**src/rtl/cordic_arbiter.sv**
```systemverilog
// cordic_arbiter: round-robin sharing of one fixed-latency CORDIC core with per-requester credit and tag-routed responses.
module cordic_arbiter #(
    parameter int N_REQ        = 4,
    parameter int WIDTH        = 16,
    parameter int TAG_W        = 4,
    parameter int CORE_LATENCY = 20
) (
    input  logic                             clk,
    input  logic                             rst,
    input  logic [N_REQ-1:0]                 req_valid,
    input  logic [N_REQ-1:0][2*WIDTH-1:0]    req_data,
    output logic [N_REQ-1:0]                 req_ready,
    output logic [N_REQ-1:0]                 rsp_valid,
    output logic [N_REQ-1:0][2*WIDTH-1:0]    rsp_data,
    input  logic [N_REQ-1:0]                 rsp_ready,
    output logic                             core_tvalid,
    output logic [2*WIDTH-1:0]               core_tdata,
    output logic [TAG_W-1:0]                 core_tuser,
    input  logic                             core_dout_tvalid,
    input  logic [2*WIDTH-1:0]               core_dout_tdata,
    input  logic [TAG_W-1:0]                 core_dout_tuser,
    output logic [$clog2(N_REQ+1)-1:0]       in_flight,
    output logic                             err
);
    localparam int PW = $clog2(N_REQ);
    localparam int CW = $clog2(CORE_LATENCY + 1);
    localparam int IW = $clog2(N_REQ + 1);
    typedef enum logic {DRAIN, RUN} state_t;
    state_t           state, state_n;
    logic [CW-1:0]    cnt;
    logic [PW-1:0]    ptr, gidx, tidx;
    logic [N_REQ-1:0] busy, busy_n, elig, grant, consume, rsp_set;
    logic             tag_ok, beat_ok, beat_err;
    function automatic logic [PW-1:0] rr_idx(input logic [PW-1:0] p, input int i);
        int s;
        s = int'(p) + 1 + i;
        return PW'(s >= N_REQ ? s - N_REQ : s);
    endfunction
    function automatic logic [IW-1:0] popcount(input logic [N_REQ-1:0] v);
        logic [IW-1:0] c;
        c = '0;
        for (int i = 0; i < N_REQ; i++) c = c + IW'(v[i]);
        return c;
    endfunction
    always_comb begin
        state_n = (state == DRAIN && cnt == '0) ? RUN : state;
        elig    = (state == RUN) ? req_valid & ~busy : '0;
        gidx    = '0;
        for (int i = N_REQ - 1; i >= 0; i--) gidx = elig[rr_idx(ptr, i)] ? rr_idx(ptr, i) : gidx;
        grant       = '0;
        grant[gidx] = |elig;
        tidx     = PW'(core_dout_tuser);
        tag_ok   = {1'b0, core_dout_tuser} < (TAG_W + 1)'(N_REQ);
        beat_ok  = tag_ok && busy[tidx] && !rsp_valid[tidx];
        beat_err = state == RUN && core_dout_tvalid && !beat_ok;
        rsp_set       = '0;
        rsp_set[tidx] = state == RUN && core_dout_tvalid && beat_ok;
        consume = rsp_valid & rsp_ready;
        busy_n  = (busy | grant) & ~consume;
    end
    assign req_ready = grant;
    always_ff @(posedge clk) begin
        if (rst) begin
            state       <= DRAIN;
            cnt         <= CW'(CORE_LATENCY);
            ptr         <= PW'(N_REQ - 1);
            busy        <= '0;
            in_flight   <= '0;
            err         <= 1'b0;
            rsp_valid   <= '0;
            rsp_data    <= '0;
            core_tvalid <= 1'b0;
            core_tdata  <= '0;
            core_tuser  <= '0;
        end else begin
            state       <= state_n;
            cnt         <= (state == DRAIN && cnt != '0) ? cnt - CW'(1) : cnt;
            ptr         <= |grant ? gidx : ptr;
            busy        <= busy_n;
            in_flight   <= popcount(busy_n);
            err         <= err | beat_err;
            rsp_valid   <= (rsp_valid | rsp_set) & ~consume;
            for (int n = 0; n < N_REQ; n++) if (rsp_set[n]) rsp_data[n] <= core_dout_tdata;
            core_tvalid <= |grant;
            if (|grant) begin
                core_tdata <= req_data[gidx];
                core_tuser <= TAG_W'(gidx);
            end
        end
    end
endmodule

```
**config.mk**
```make
export PLATFORM = asap7
export DESIGN_NAME = cordic_arbiter
export DESIGN_NICKNAME = d
export VERILOG_FILES = /design/src/rtl/cordic_arbiter.sv
export SDC_FILE = /design/constraint.sdc
export NUM_CORES = 1
export LEC_CHECK = 0
export BUFFER_PORTS_ARGS = -buffer_cell BUFx2_ASAP7_75t_R
export CAP_MARGIN = 40
export CORE_MARGIN = 1.5
export CORE_UTILIZATION = 25
export CORNER = WC
export DETAILED_ROUTE_END_ITERATION = 6
export GPL_TIMING_DRIVEN = 0
export PLACE_DENSITY = 0.47
export SYNTH_ARGS = -nofsm -noshare
export SYNTH_HDL_FRONTEND = slang
export SYNTH_SLANG_ARGS = --single-unit
```
**constraint.sdc**
```tcl
# times in ps, capacitances in fF
create_clock -name clk -period 975 [get_ports clk]
set_clock_uncertainty 20 [all_clocks]
set_input_delay 243.75 -clock clk [delete_from_list [all_inputs] [get_ports clk]]
set_output_delay 243.75 -clock clk [all_outputs]
set_load 0.5 [all_outputs]
```
; Word-level counts from Yosys, hierarchy flattened
; Index checks and enable logic that the tools add are counted.
[totals]
register_bits = 183
out_inout_bits = 177
wordCells = 93
[op_classes]
n_addsub = 12
n_lt_le_gt_ge = 13
n_mux = 27
bitwise = 12
reduce_logical = 15
[op_table]
columns = cell, count
row1 = $bmux W32 S2, 1
row2 = $mux W32, 1
row3 = $and A4 B4 Y4, 6
row4 = $lt A2 B3 Y1 const B, 6
row5 = $mux W2, 8
row6 = $bmux W1 S2, 6
row7 = $ge A4 B3 Y1 const B, 3
row8 = $logic_and A1 B1 Y1, 9
row9 = $add A3 B2 Y4 const B, 2
row10 = $mux W1, 8
row11 = $not A4 Y4, 2
row12 = $or A4 B4 Y4, 2
row13 = $reduce_or A4 Y1, 2
row14 = $sub A2 B1 Y2 const B, 4
row15 = $logic_not A5 Y1, 1
row16 = $reduce_bool A5 Y1, 1
row17 = $sub A5 B1 Y5 const B, 1
row18 = $add A3 B1 Y4 const B, 1
row19 = $demux W1 S2, 2
row20 = $ge A2 B1 Y1 const B, 2
row21 = $lt A4 B3 Y1 const B, 1
row22 = $mux W4, 1
row23 = $add A2 B1 Y3, 1
row24 = $add A2 B1 Y3 const B, 1
row25 = other kinds (6), 7

; Logic depth before layout (Yosys ltp)
; Gate-level depths: netlist of run 1.
[depth]
word_depth = 20
depth_mapped = 14
depth_no_buf = 11

; Worst setup path before layout of run 1
; No wires, ideal clock.
[synth_path]
path_kind = input port to flip-flop
from = input port req_valid[3]
to = register in_flight[1]
arrival_time_ps = 799.1
slack_ps = 127.3
path_stages = 13
n_path_buf = 3
cell_sequence = NAND2x1 AO21x1 BUFx2 AO221x1 BUFx3 BUFx2 NAND2x1 AO22x1 FAx1 INVx1 AO221x1 AOI211x1 AO21x1
[synth_between]
elab_chain_len = 18
word_cells_on_any_way = 26
cone_classes = add/sub (3) / order compare (2) / mux (15) / bitwise (4) / reduce/logical (2)
[synth_rtl]
columns = item, line
row1 = from (decl), 10  ; input logic [N_REQ-1:0] req_valid,
row2 = $and A4 B4 Y4 *, 47  ; elig = (state == RUN) ? req_valid & ~busy : '0;
row3 = $mux W4 *, 47
row4 = $bmux W1 S2, 49  ; for (int i = N_REQ - 1; i >= 0; i--) gidx = elig[rr_idx(ptr, i)] ? rr_idx(ptr, i) : gidx;
row5 = $mux W1 (implied by the code), 49
row6 = $mux W2 (4 in a row), 49
row7 = $lt A2 B3 Y1 (implied by the code) or $ge A2 B1 Y1 (tied branches), 51  ; grant[gidx] = |elig;
row8 = $logic_and A1 B1 Y1 (implied by the code), 51
row9 = $mux W1 (implied by the code), 51
row10 = $demux W1 S2, 51
row11 = $and A4 B4 Y4 (no source line) *, -
row12 = $or A4 B4 Y4 *, 59  ; busy_n = (busy | grant) & ~consume;
row13 = $and A4 B4 Y4 *, 59
row14 = $add A1 B1 Y2, 42  ; for (int i = 0; i < N_REQ; i++) c = c + IW'(v[i]);
row15 = $add A2 B1 Y3, 42
row16 = $add A3 B1 Y3 *, 42
row17 = to (signal assigned), 80  ; in_flight <= popcount(busy_n);
row18 = to (decl), 22  ; output logic [$clog2(N_REQ+1)-1:0] in_flight,
; Mark *: on every way between the ends. The rest lies on a longest branch, timed or not. The select of a mux whose other input is x is not followed.
; A chain may end at the register's enable or synchronous reset.

; Final worst setup path of run 1
[layout_path]
from = input port req_valid[3]
to = output port req_ready[3]
[layout_between]
elab_chain_len = 13
word_cells_on_any_way = 21
cone_classes = order compare (2) / mux (15) / bitwise (2) / reduce/logical (2)
[layout_rtl]
columns = item, line
row1 = $and A4 B4 Y4 *, 47
row2 = $mux W4 *, 47
row3 = $bmux W1 S2, 49
row4 = $mux W1 (implied by the code), 49
row5 = $mux W2 (4 in a row), 49
row6 = $lt A2 B3 Y1 (implied by the code) or $ge A2 B1 Y1 (tied branches), 51
row7 = $logic_and A1 B1 Y1 (implied by the code), 51
row8 = $mux W1 (implied by the code), 51
row9 = $demux W1 S2, 51
row10 = $and A4 B4 Y4 (no source line) *, -
row11 = to (decl), 12  ; output logic [N_REQ-1:0] req_ready,
; Marked as above.

==> results.ini, run 1 <==
[run_status]
status=completed

[floorplanning]
fp.dieH_um=27.0
rows=88
ios=352
core_um2=570
dieArea_um2=729
die_w_um=27.0
floorplan.initialDensity_pct=25.3

[timing]
min_period_over_period_pct=96.0
hold_violations=0
rsz0062_at_grt=false
worst_pin_slew_ps=169
fin_setup_tns_ps=0
setup_viol=0
slew_headroom_pct=47.2
whs_ps=69.1
drv_slew=0
period_minus_slack_ps=936
fmax_mhz=1070
setup_ws_ps=39.1

[cts]
cts_resized=0
cts_hold_buf=0
htree_levels=4
clock_latency_ps=122
cts_buffer_depth=2
cts_setup_buffers=0
numCtsBuffers=17
cts_tree=built
root_buffer=BUFx8
clkSlewWorstSetupHoldPaths_ps=21
cts_num_sinks=183

[yosys]
synth_area_leaders=DFFHQNx1, OA211x2, NAND2x1
synth_area_per_cell_um2=0.124
synthCells=1160
ys_ff_latch=183
ys_warn_count=1
netlist_area_um2=144
synth_cell_types=33
yosys.area.top_type_share_pct=37.1
yosys.area.top_type=DFFHQNx1
yosysSeqAreaShare_pct=37.1

[detailed_routing]
drt-vias-per-instance=6.57
wl_um=4690
wire_per_inst_um=2.73
drtPass1Iterations=4
dr_total_vias=11283
drcViolationCount=0
detail_route.iter0.violations=206
ant_nets=0

[placed_design]
io_buffers=349
gp_congestion=0.555
dp_slack_ps=-7.73
dp_hpwl_um=3750

[critical_path]
cpMaxStageDelayCell=BUFx2
timing.rr.end=in_flight[1]$_SDFF_PP0_
critPathKind=primary input to primary output
reg2reg_depth=14
end_kind=primary output
r2r_start=busy[2]$_SDFF_PP0_
crit_chain=BUFx2 > NAND2x1 > AO21x1 > BUFx2 > AOI221x1 > BUFx2 > BUFx2 > NAND2x1 > INVx1 > BUFx2
critPathMaxStageDelay_ps=70
cp-start-kind=primary input
required_ps=711
worst-path-max-fanout=10
timing.critical_path.mode_cell=BUFx2
critPathArrivalTime_ps=672
rrSetupSlack_ps=148

[min_path]
hold_path_startpoint=rsp_valid[3]$_SDFF_PP0_
hold_depth=1
hold_class=register to register
hold_path_end=rsp_valid[3]$_SDFF_PP0_

[global_route]
grt_usage_pct=7.68
grt_max_degree=18
grt_pass1_vias=10806
gr-total-overflow=0
grt_pass1_wl_um=6730

[power]
power_leakage_nw=3060
ir_drop_mv=0.974
p_total_uw=421
powerDensity_nw_per_um2=2300

[run]
drv_cap=0

[final_layout]
diodes=0
drive_above_1_share_pct=59.5
fillCellCount=2783
num-nets-final=1705
utilization_pct=32.2
syn_to_final_growth_pct=27.3

## report_power, final
part / leakage, nW / total, mW / switching (mW) / internal, mW
clock network: 151 / 0.193 / 0.0818 / 0.111
registers: 463 / 0.183 / 0.00161 / 0.181
logic: 2450 / 0.0450 / 0.0190 / 0.0235
## cells by family (layout without fill, tap and decap cells)
| family | after synthesis | after routing | share of synthesized area, % |
|---|---|---|---|
| XOR/XNOR | 2 | 2 | 0.223 |
| AND/OR/NAND/NOR | 276 | 276 | 16.9 |
| AO/OA/AOI/OAI | 302 | 302 | 26.4 |
| flip-flops | 183 | 183 | 37.1 |
| adder cells (fa/ha/maj) | 1 | 1 | 0.142 |
| buffers and inverters | 395 | 776 | 19.2 |
| other | 1 | 2 | 0.0304 |
## Yosys cell counts, drive strengths merged
| library cell | instances |
|---|---|
| NOR3 | 1 |
| AND3 | 36 |
| AND2 | 78 |
| AO32 | 33 |
| INV | 181 |
| FA | 1 |
| OR4 | 1 |
| OA21 | 71 |
| OR3 | 3 |
| OA211 | 130 |
| AOI21 | 4 |
| BUF | 214 |
| OR2 | 3 |
| AO21 | 15 |
| OA31 | 33 |
| AO211 | 2 |
| DFFHQN | 183 |
| TIELO | 1 |
| AO22 | 2 |
| AND4 | 4 |
| OR5 | 4 |
| NAND2 | 141 |
| NOR2 | 5 |
| OAI21 | 1 |
| XNOR2 | 2 |
| AO221 | 2 |
| AOI221 | 3 |
| AOI211 | 6 |
## placed cells by master, fill, tap and decap left out, types with 5 or more instances in the layout
cell / synthesis / routed
BUFx3: 111 / 111
INVx1: 178 / 178
CKINVDCx5p33: 0 / 5
AND3x1: 36 / 36
BUFx16f: 0 / 16
OA21x2: 71 / 71
AND2x2: 78 / 78
OA31x2: 33 / 33
BUFx12f: 8 / 8
AOI211x1: 6 / 6
NAND2x1: 141 / 141
AO21x1: 15 / 15
BUFx2: 79 / 429
NOR2x1: 5 / 5
BUFx4f: 8 / 10
OA211x2: 130 / 130
BUFx6f: 8 / 8
DFFHQNx1: 183 / 183
AO32x1: 33 / 33
## how the worst max path moves through the flow
stage	start	end	cells after the start
floorplan	req_valid[3]	in_flight[1]$_SDFF_PP0_	13
global placement	req_valid[3]	in_flight[1]$_SDFF_PP0_	14
detailed placement	req_valid[3]	in_flight[1]$_SDFF_PP0_	14
CTS	req_valid[3]	req_ready[3]	10
global route	req_valid[3]	req_ready[3]	10
finish	req_valid[3]	req_ready[3]	10
## flip-flops by register name (all words and copies together) (netlist names)
register and count:
busy 4, core_tuser 2, state 1, ptr 2
core_tdata 32, cnt 5, rsp_valid 4, in_flight 3
core_tvalid 1, err 1, rsp_data 128
## cell type report
type,instances,area (um^2),share of cell area [%]
multi-input cells,581,63.0,34.4
flip-flops and latches,183,53.4,29.1
repair buffers,349,25.4,13.9
plain buffers,214,19.7,10.7
inverters,181,7.96,4.34
clock buffers,21,6.05,3.30
well taps,176,5.13,2.80
clock inverters,11,2.62,1.43
tie cells,2,0.0875,0.0477
## layer usage
metal  vias up  global-route usage [%]  routed length, um
M6           2                       0                  0
M7           -                       0                  0
M4         233                    4.47                523
M1        4442                       -                  -
M3         668                    14.3               2070
M5           2                    3.15                290
M2        5936                    15.9               1810
## through the flow
stage / instance area (um^2) / std cells
finish: 183 / 1718
global route: 183 / 1718
CTS: 183 / 1718
detailed placement: 175 / 1686
global placement: 175 / 1686
floorplan: 144 / 1161
## worst max-delay path: cells and delay by family
kind / cells / cell delay (ps)
and+or+nand+nor: 2 / 71
buffers and inverters: 6 / 259
AOI/OAI and AO/OA: 2 / 94
(Power assumes the default switching activity.)
==> run 2: changes to the inputs <==
Settings changed: CORE_UTILIZATION 25 to 28, PLACE_DENSITY 0.47 to 0.51.
==> run 2 against run 1 <==
Effect of this change: sequential share of layout area hardly changed; register-to-register slack gained 21 ps; count of clock-buffer cells in the layout unchanged; critical path depth stayed put; global-route usage is 0.51 points higher; final cell count decreased by 0.58%; critical path type unchanged.
==> results.ini, run 2 (synthesis results as in run 1) <==
[run_status]
status=completed

[critical_path]
worst-path-max-fanout=10  ; unchanged
critPathKind=primary input to primary output
cp-start-kind=primary input
critPathArrivalTime_ps=656  ; -17 ps
crit_family=buffers and inverters
timing.critical_path.mode_cell=BUFx2
critPathMaxStageDelay_ps=73  ; +2 ps
path_buf_inv=6  ; unchanged
cpMaxStageDelayCell=AO221x1
crit_chain=BUFx2 > NAND2x1 > AO21x1 > BUFx2 > AO221x1 > BUFx3 > BUFx2 > NAND2x1 > INVx1 > BUFx2
end_kind=primary output
reg2reg_depth=14  ; unchanged
required_ps=711  ; about the same
critical_path_cell_count=10  ; unchanged

[placed_design]
io_buffers=349  ; unchanged
gp_congestion=0.564  ; +1.6%
dp_hpwl_um=3650  ; -2.8%

[cts]
htree_levels=4  ; unchanged
numCtsBuffers=17  ; unchanged
root_buffer=BUFx8
clock_latency_ps=118  ; -4 ps
cts_setup_buffers=0  ; unchanged
cts_num_sinks=183  ; unchanged
cts_tree=built
cts_buffer_depth=2  ; unchanged
cts_hold_buf=0  ; unchanged
cts_resized=0  ; unchanged
clkSlewWorstSetupHoldPaths_ps=22  ; about the same

[timing]
fin_setup_tns_ps=0  ; unchanged
rsz0062_at_grt=false
worst_pin_slew_ps=159  ; -9.77 ps
setup_viol=0  ; unchanged
hold_violations=0  ; unchanged
min_period_over_period_pct=94.3  ; -1.7 points
drv_slew=0  ; unchanged
period_minus_slack_ps=919  ; -16.7 ps
fmax_mhz=1090  ; +1.8%
slew_headroom_pct=50.3  ; +3.1 points

[floorplanning]
core_um2=507  ; -11%
ios=352  ; unchanged
floorplan.initialDensity_pct=28.4  ; +3.1 points
die_w_um=25.7  ; -4.9%
rows=83  ; -5.7%
fp.dieH_um=25.7  ; -4.9%
dieArea_um2=659  ; -9.6%

[min_path]
hold_class=register to register
hold_depth=1  ; unchanged

[final_layout]
num-nets-final=1705  ; unchanged
drive_above_1_share_pct=59.5  ; unchanged
final_cell_mix=BUFx2, DFFHQNx1, INVx1, NAND2x1, OA211x2
reg_top3=rsp_data x128, core_tdata x32, cnt x5
largest_reg_flops=128  ; unchanged
syn_to_final_growth_pct=27.3  ; about the same
final_common_cell=BUFx2
diodes=0  ; unchanged
regMostFlops=rsp_data
utilization_pct=36.2  ; +4.0 points

[detailed_routing]
wl_m3_um=1970  ; -5.1%
wire_per_inst_um=2.66  ; -2.8%
dr_total_vias=11601  ; +2.8%
drtPass1Iterations=4  ; unchanged
wl_um=4540  ; -3.4%
wl_m2_um=1740  ; -3.6%
drcViolationCount=0  ; unchanged
drt-vias-per-instance=6.79  ; +3.4%
detail_route.iter0.violations=175  ; -15%
ant_nets=0  ; unchanged
wl_m4_um=546  ; +4.4%

[power]
powerDensity_nw_per_um2=2330  ; +1.3%
ir_drop_mv=1.05  ; +7.9%
power_leakage_nw=3070  ; +0.25%

[global_route]
grt_pass1_vias=10629  ; -1.6%
grt_max_degree=19  ; +1
grt_usage_pct=8.19  ; +0.51 points
grt_pass1_wl_um=6530  ; -3.0%
gr-total-overflow=0  ; unchanged

[run]
drv_cap=0  ; unchanged

[run 2: cell types whose count changed in the layout (fill, tap and decap cells not counted)]
cell / previous run / this run
CKINVDCx5p33: 5 / 3
INVx5: 1 / 2
CKINVDCx8: 0 / 2
INVx6: 0 / 2
CKINVDCx9p33: 0 / 1
CKINVDCx10: 1 / 0
INVx3: 3 / 0
BUFx10: 0 / 1
BUFx2: 429 / 428
[run 2: path summary, 6_finish.rpt]
path | start | to | slack (ps)
max | req_valid[3] | req_ready[1] | 56
min | rsp_valid[3]$_SDFF_PP0_ | rsp_valid[3]$_SDFF_PP0_ | 66
max reg2reg | busy[2]$_SDFF_PP0_ | in_flight[1]$_SDFF_PP0_ | 169
min reg2reg | rsp_valid[3]$_SDFF_PP0_ | rsp_valid[3]$_SDFF_PP0_ | 66
[run 2: worst register-to-register path: stages (launching register included)]
cell	delay, ps
DFFHQNx1	74
BUFx3	42
NAND2x1	21
AO21x1	32
BUFx2	47
AO221x1	73
BUFx3	52
BUFx2	58
NAND2x1	49
AO22x1	54
FAx1	119
INVx1	30
AO221x1	58
AO21x1	36
AO21x1	32
[run 2: final cells by class]
type                            count  area (um^2)
Sequential cell                   183         53.4
Inverter                          181         7.96
Clock buffer                       21         6.18
Tie cell                            2       0.0875
Multi-Input combinational cell    581         63.0
Buffer                            214         19.7
Clock inverter                     11         2.80
Timing Repair Buffer              349         25.4
Fill cell                        2490          324
Tap cell                          166         4.84
[run 2: power breakdown]
part           total (mW)  internal [mW]  switching [mW]
logic              0.0450         0.0235          0.0190
clock network       0.198          0.114          0.0839
registers           0.183          0.181         0.00162
total               0.426          0.319           0.105
[run 2: stage by stage]
step	power [mW]	setup WS [ps]	instances	hold slack, ps	area [um^2]
2_1_floorplan	0.216	127	1161	62.7	144
5_1_grt	0.439	34.9	1708	71.1	183
4_1_cts	0.430	49.4	1708	67.1	183
6_report	0.426	55.7	1708	65.7	183
3_3_place_gp	0.234	6.06	1676	67.4	174
3_5_place_dp	0.234	6.19	1676	66.8	174
[run 2: metal layers]
| layer | track usage, % | share of wire (%) |
|---|---|---|
| M2 | 17.0 | 38 |
| M3 | 15.0 | 43 |
| M4 | 4.98 | 12 |
| M5 | 3.53 | 6.2 |
| M6 | 0 | 0 |
| M7 | 0 | 0 |
==> run 3: changes to the inputs <==
Settings changed: CORE_UTILIZATION 28 to 40, PLACE_DENSITY 0.51 to 0.67.
Clock period 975 ps to 1050 ps, I/O delays scaled along.
==> run 3 against run 2 <==
Effect of this change: final area down 1.2%; worst setup slack improved by 41 ps; critical endpoint is now req_ready[3]; total power decreased by 12%; sequential power fell by 7%; critical path type unchanged; count of clock-buffer cells in the layout is 3 higher; via count down 1.3%; worst hold slack gained 0.63 ps.
==> results.ini, run 3 (synthesis results as in run 1) <==
[min_path]
hold_class=register to register
hold_path_end=rsp_valid[3]$_SDFF_PP0_
hold_path_startpoint=rsp_valid[3]$_SDFF_PP0_
hold_depth=1  ; unchanged

[critical_path]
rrSetupSlack_ps=252  ; +83 ps
timing.rr.end=in_flight[1]$_SDFF_PP0_
reg2reg_depth=13  ; -1
crit_family=buffers and inverters
worst-path-max-fanout=10  ; unchanged
r2r_start=state$_SDFFE_PP0P_
end_kind=primary output
cpMaxStageDelayCell=BUFx2
critPathArrivalTime_ps=671  ; +15 ps
cp-start-kind=primary input
required_ps=768  ; +56 ps
path_buf_inv=6  ; unchanged
crit_start=req_valid[3]
critPathMaxStageDelay_ps=69  ; -4 ps
timing.critical_path.mode_cell=BUFx2
crit_chain=BUFx2 > NAND2x1 > AO21x1 > BUFx2 > AOI221x1 > BUFx2 > BUFx2 > NAND2x1 > INVx1 > BUFx2
critPathKind=primary input to primary output

[timing]
hold_violations=0  ; unchanged
slew_headroom_pct=47.3  ; -3.0 points
whs_ps=66.3  ; +0.629 ps
worst_pin_slew_ps=169  ; +9.62 ps
fin_setup_tns_ps=0  ; unchanged
fmax_mhz=1050
min_period_over_period_pct=90.8
rsz0062_at_grt=false
drv_slew=0  ; unchanged
period_minus_slack_ps=953
setup_viol=0  ; unchanged

[placed_design]
dp_hpwl_um=3260  ; -11%
gp_congestion=0.556  ; -1.4%
io_buffers=349  ; unchanged

[detailed_routing]
wl_um=4080  ; -10%
drt-vias-per-instance=6.81  ; +0.33%
dr_total_vias=11449  ; -1.3%
wire_per_inst_um=2.43  ; -8.7%
drcViolationCount=0  ; unchanged
drtPass1Iterations=6  ; +2
detail_route.iter0.violations=233  ; +33%
ant_nets=0  ; unchanged

[power]
sequentialPowerShare_pct=45.1  ; +2.1 points
clock_power_share_pct=43.9  ; -2.6 points
ir_drop_mv=1.06  ; +0.75%
p_comb_share_pct=11.0  ; +0.4 points
p_sw_uw=86.3  ; -18%
p_total_uw=376  ; -12%
sw_frac_of_total_pct=22.9  ; -1.6 points
powerDensity_nw_per_um2=2080  ; -11%
internal_power_uw=287  ; -10%
power_leakage_nw=3050  ; -0.65%

[final_layout]
diodes=0  ; unchanged
area.sequential_um2=53.4  ; unchanged
syn_to_final_growth_pct=25.7
drive_above_1_share_pct=59.5  ; unchanged
reg_top3=rsp_data x128, core_tdata x32, cnt x5
largest_reg_flops=128  ; unchanged
final_cell_mix=BUFx2, DFFHQNx1, INVx1, NAND2x1, OA211x2
regMostFlops=rsp_data
num-nets-final=1705  ; unchanged
final_common_cell=BUFx2
multiInputGateArea_um2=63.0  ; unchanged
fillCellCount=1882  ; -24%

[run_status]
status=completed

[global_route]
grt_max_degree=18  ; -1
grt_pass1_vias=10384  ; -2.3%
gr-total-overflow=0  ; unchanged
grt_usage_pct=9.92  ; +1.7 points
grt_pass1_wl_um=5960  ; -8.7%

[cts]
cts_setup_buffers=0  ; unchanged
root_buffer=BUFx4
clock_latency_ps=129  ; +11 ps
numCtsBuffers=17  ; unchanged
cts_buffer_depth=2  ; unchanged
clkSlewWorstSetupHoldPaths_ps=26  ; +4 ps
cts_resized=0  ; unchanged
htree_levels=4  ; unchanged
cts_tree=built
cts_hold_buf=0  ; unchanged
cts_num_sinks=183  ; unchanged

[floorplanning]
dieArea_um2=483  ; -27%
ios=352  ; unchanged
fp.dieH_um=22.0  ; -14%
core_um2=353  ; -30%
floorplan.initialDensity_pct=40.8  ; +12 points
rows=69  ; -17%
die_w_um=22.0  ; -14%

[run]
drv_cap=0  ; unchanged

==> run 3: changes by cell type in the layout (fill, tap and decap cells not counted), sizes merged <==
| cell | previous run | this run |
|---|---|---|
| CKINVDC | 7 | 4 |
| BUF | 584 | 587 |
==> run 3: power by group through the flow <==
stage	clock, mW	combinational, mW	sequential, mW
global route	0.171	0.0432	0.170
finish	0.165	0.0413	0.170
floorplan	0	0.0250	0.175
CTS	0.166	0.0414	0.170
global placement	0	0.0411	0.176
detailed placement	0	0.0412	0.176
==> run 3: final cells by class <==
cell class	count	share of cell area, %
buffer	214	10.9
clock buffer	24	3.20
tie	2	0.0483
timing repair buffer	349	14.1
sequential	183	29.5
clock inverter	8	0.958
multi-input combinational	581	34.8
inverter	181	4.40
tap	138	2.22
==> run 3: through the flow <==
stage | setup slack [ps] | std cells | instance area (um^2) | utilization (%)
final | 96.6 | 1680 | 181 | 51.3
after global routing | 79.0 | 1680 | 181 | 51.3
after CTS | 95.6 | 1680 | 181 | 51.3
after detailed placement | 85.6 | 1648 | 174 | 49.1
after global placement | 75.4 | 1648 | 174 | 49.1
after floorplan | 184 | 1161 | 144 | -
==> run 3: worst max path at each step <==
stage / endpoint / slack (ps) / depth (start not counted)
after CTS: req_ready[3] / 96 / 10
after detailed placement: in_flight[1]$_SDFF_PP0_ / 86 / 14
after floorplan: in_flight[1]$_SDFF_PP0_ / 184 / 13
final: req_ready[3] / 97 / 10
after global placement: in_flight[1]$_SDFF_PP0_ / 75 / 14
after global routing: req_ready[3] / 79 / 10
==> run 3: routing by layer <==
metal	GRT usage, %	wire length, um	part of all wire (%)	up-vias
M7	0	0	0	-
M6	0	0	0	0
M5	4.13	264	6.5	6
M4	5.73	553	14	242
M3	18.4	1780	44	790
M2	20.6	1480	36	5969
M1	-	-	-	4442
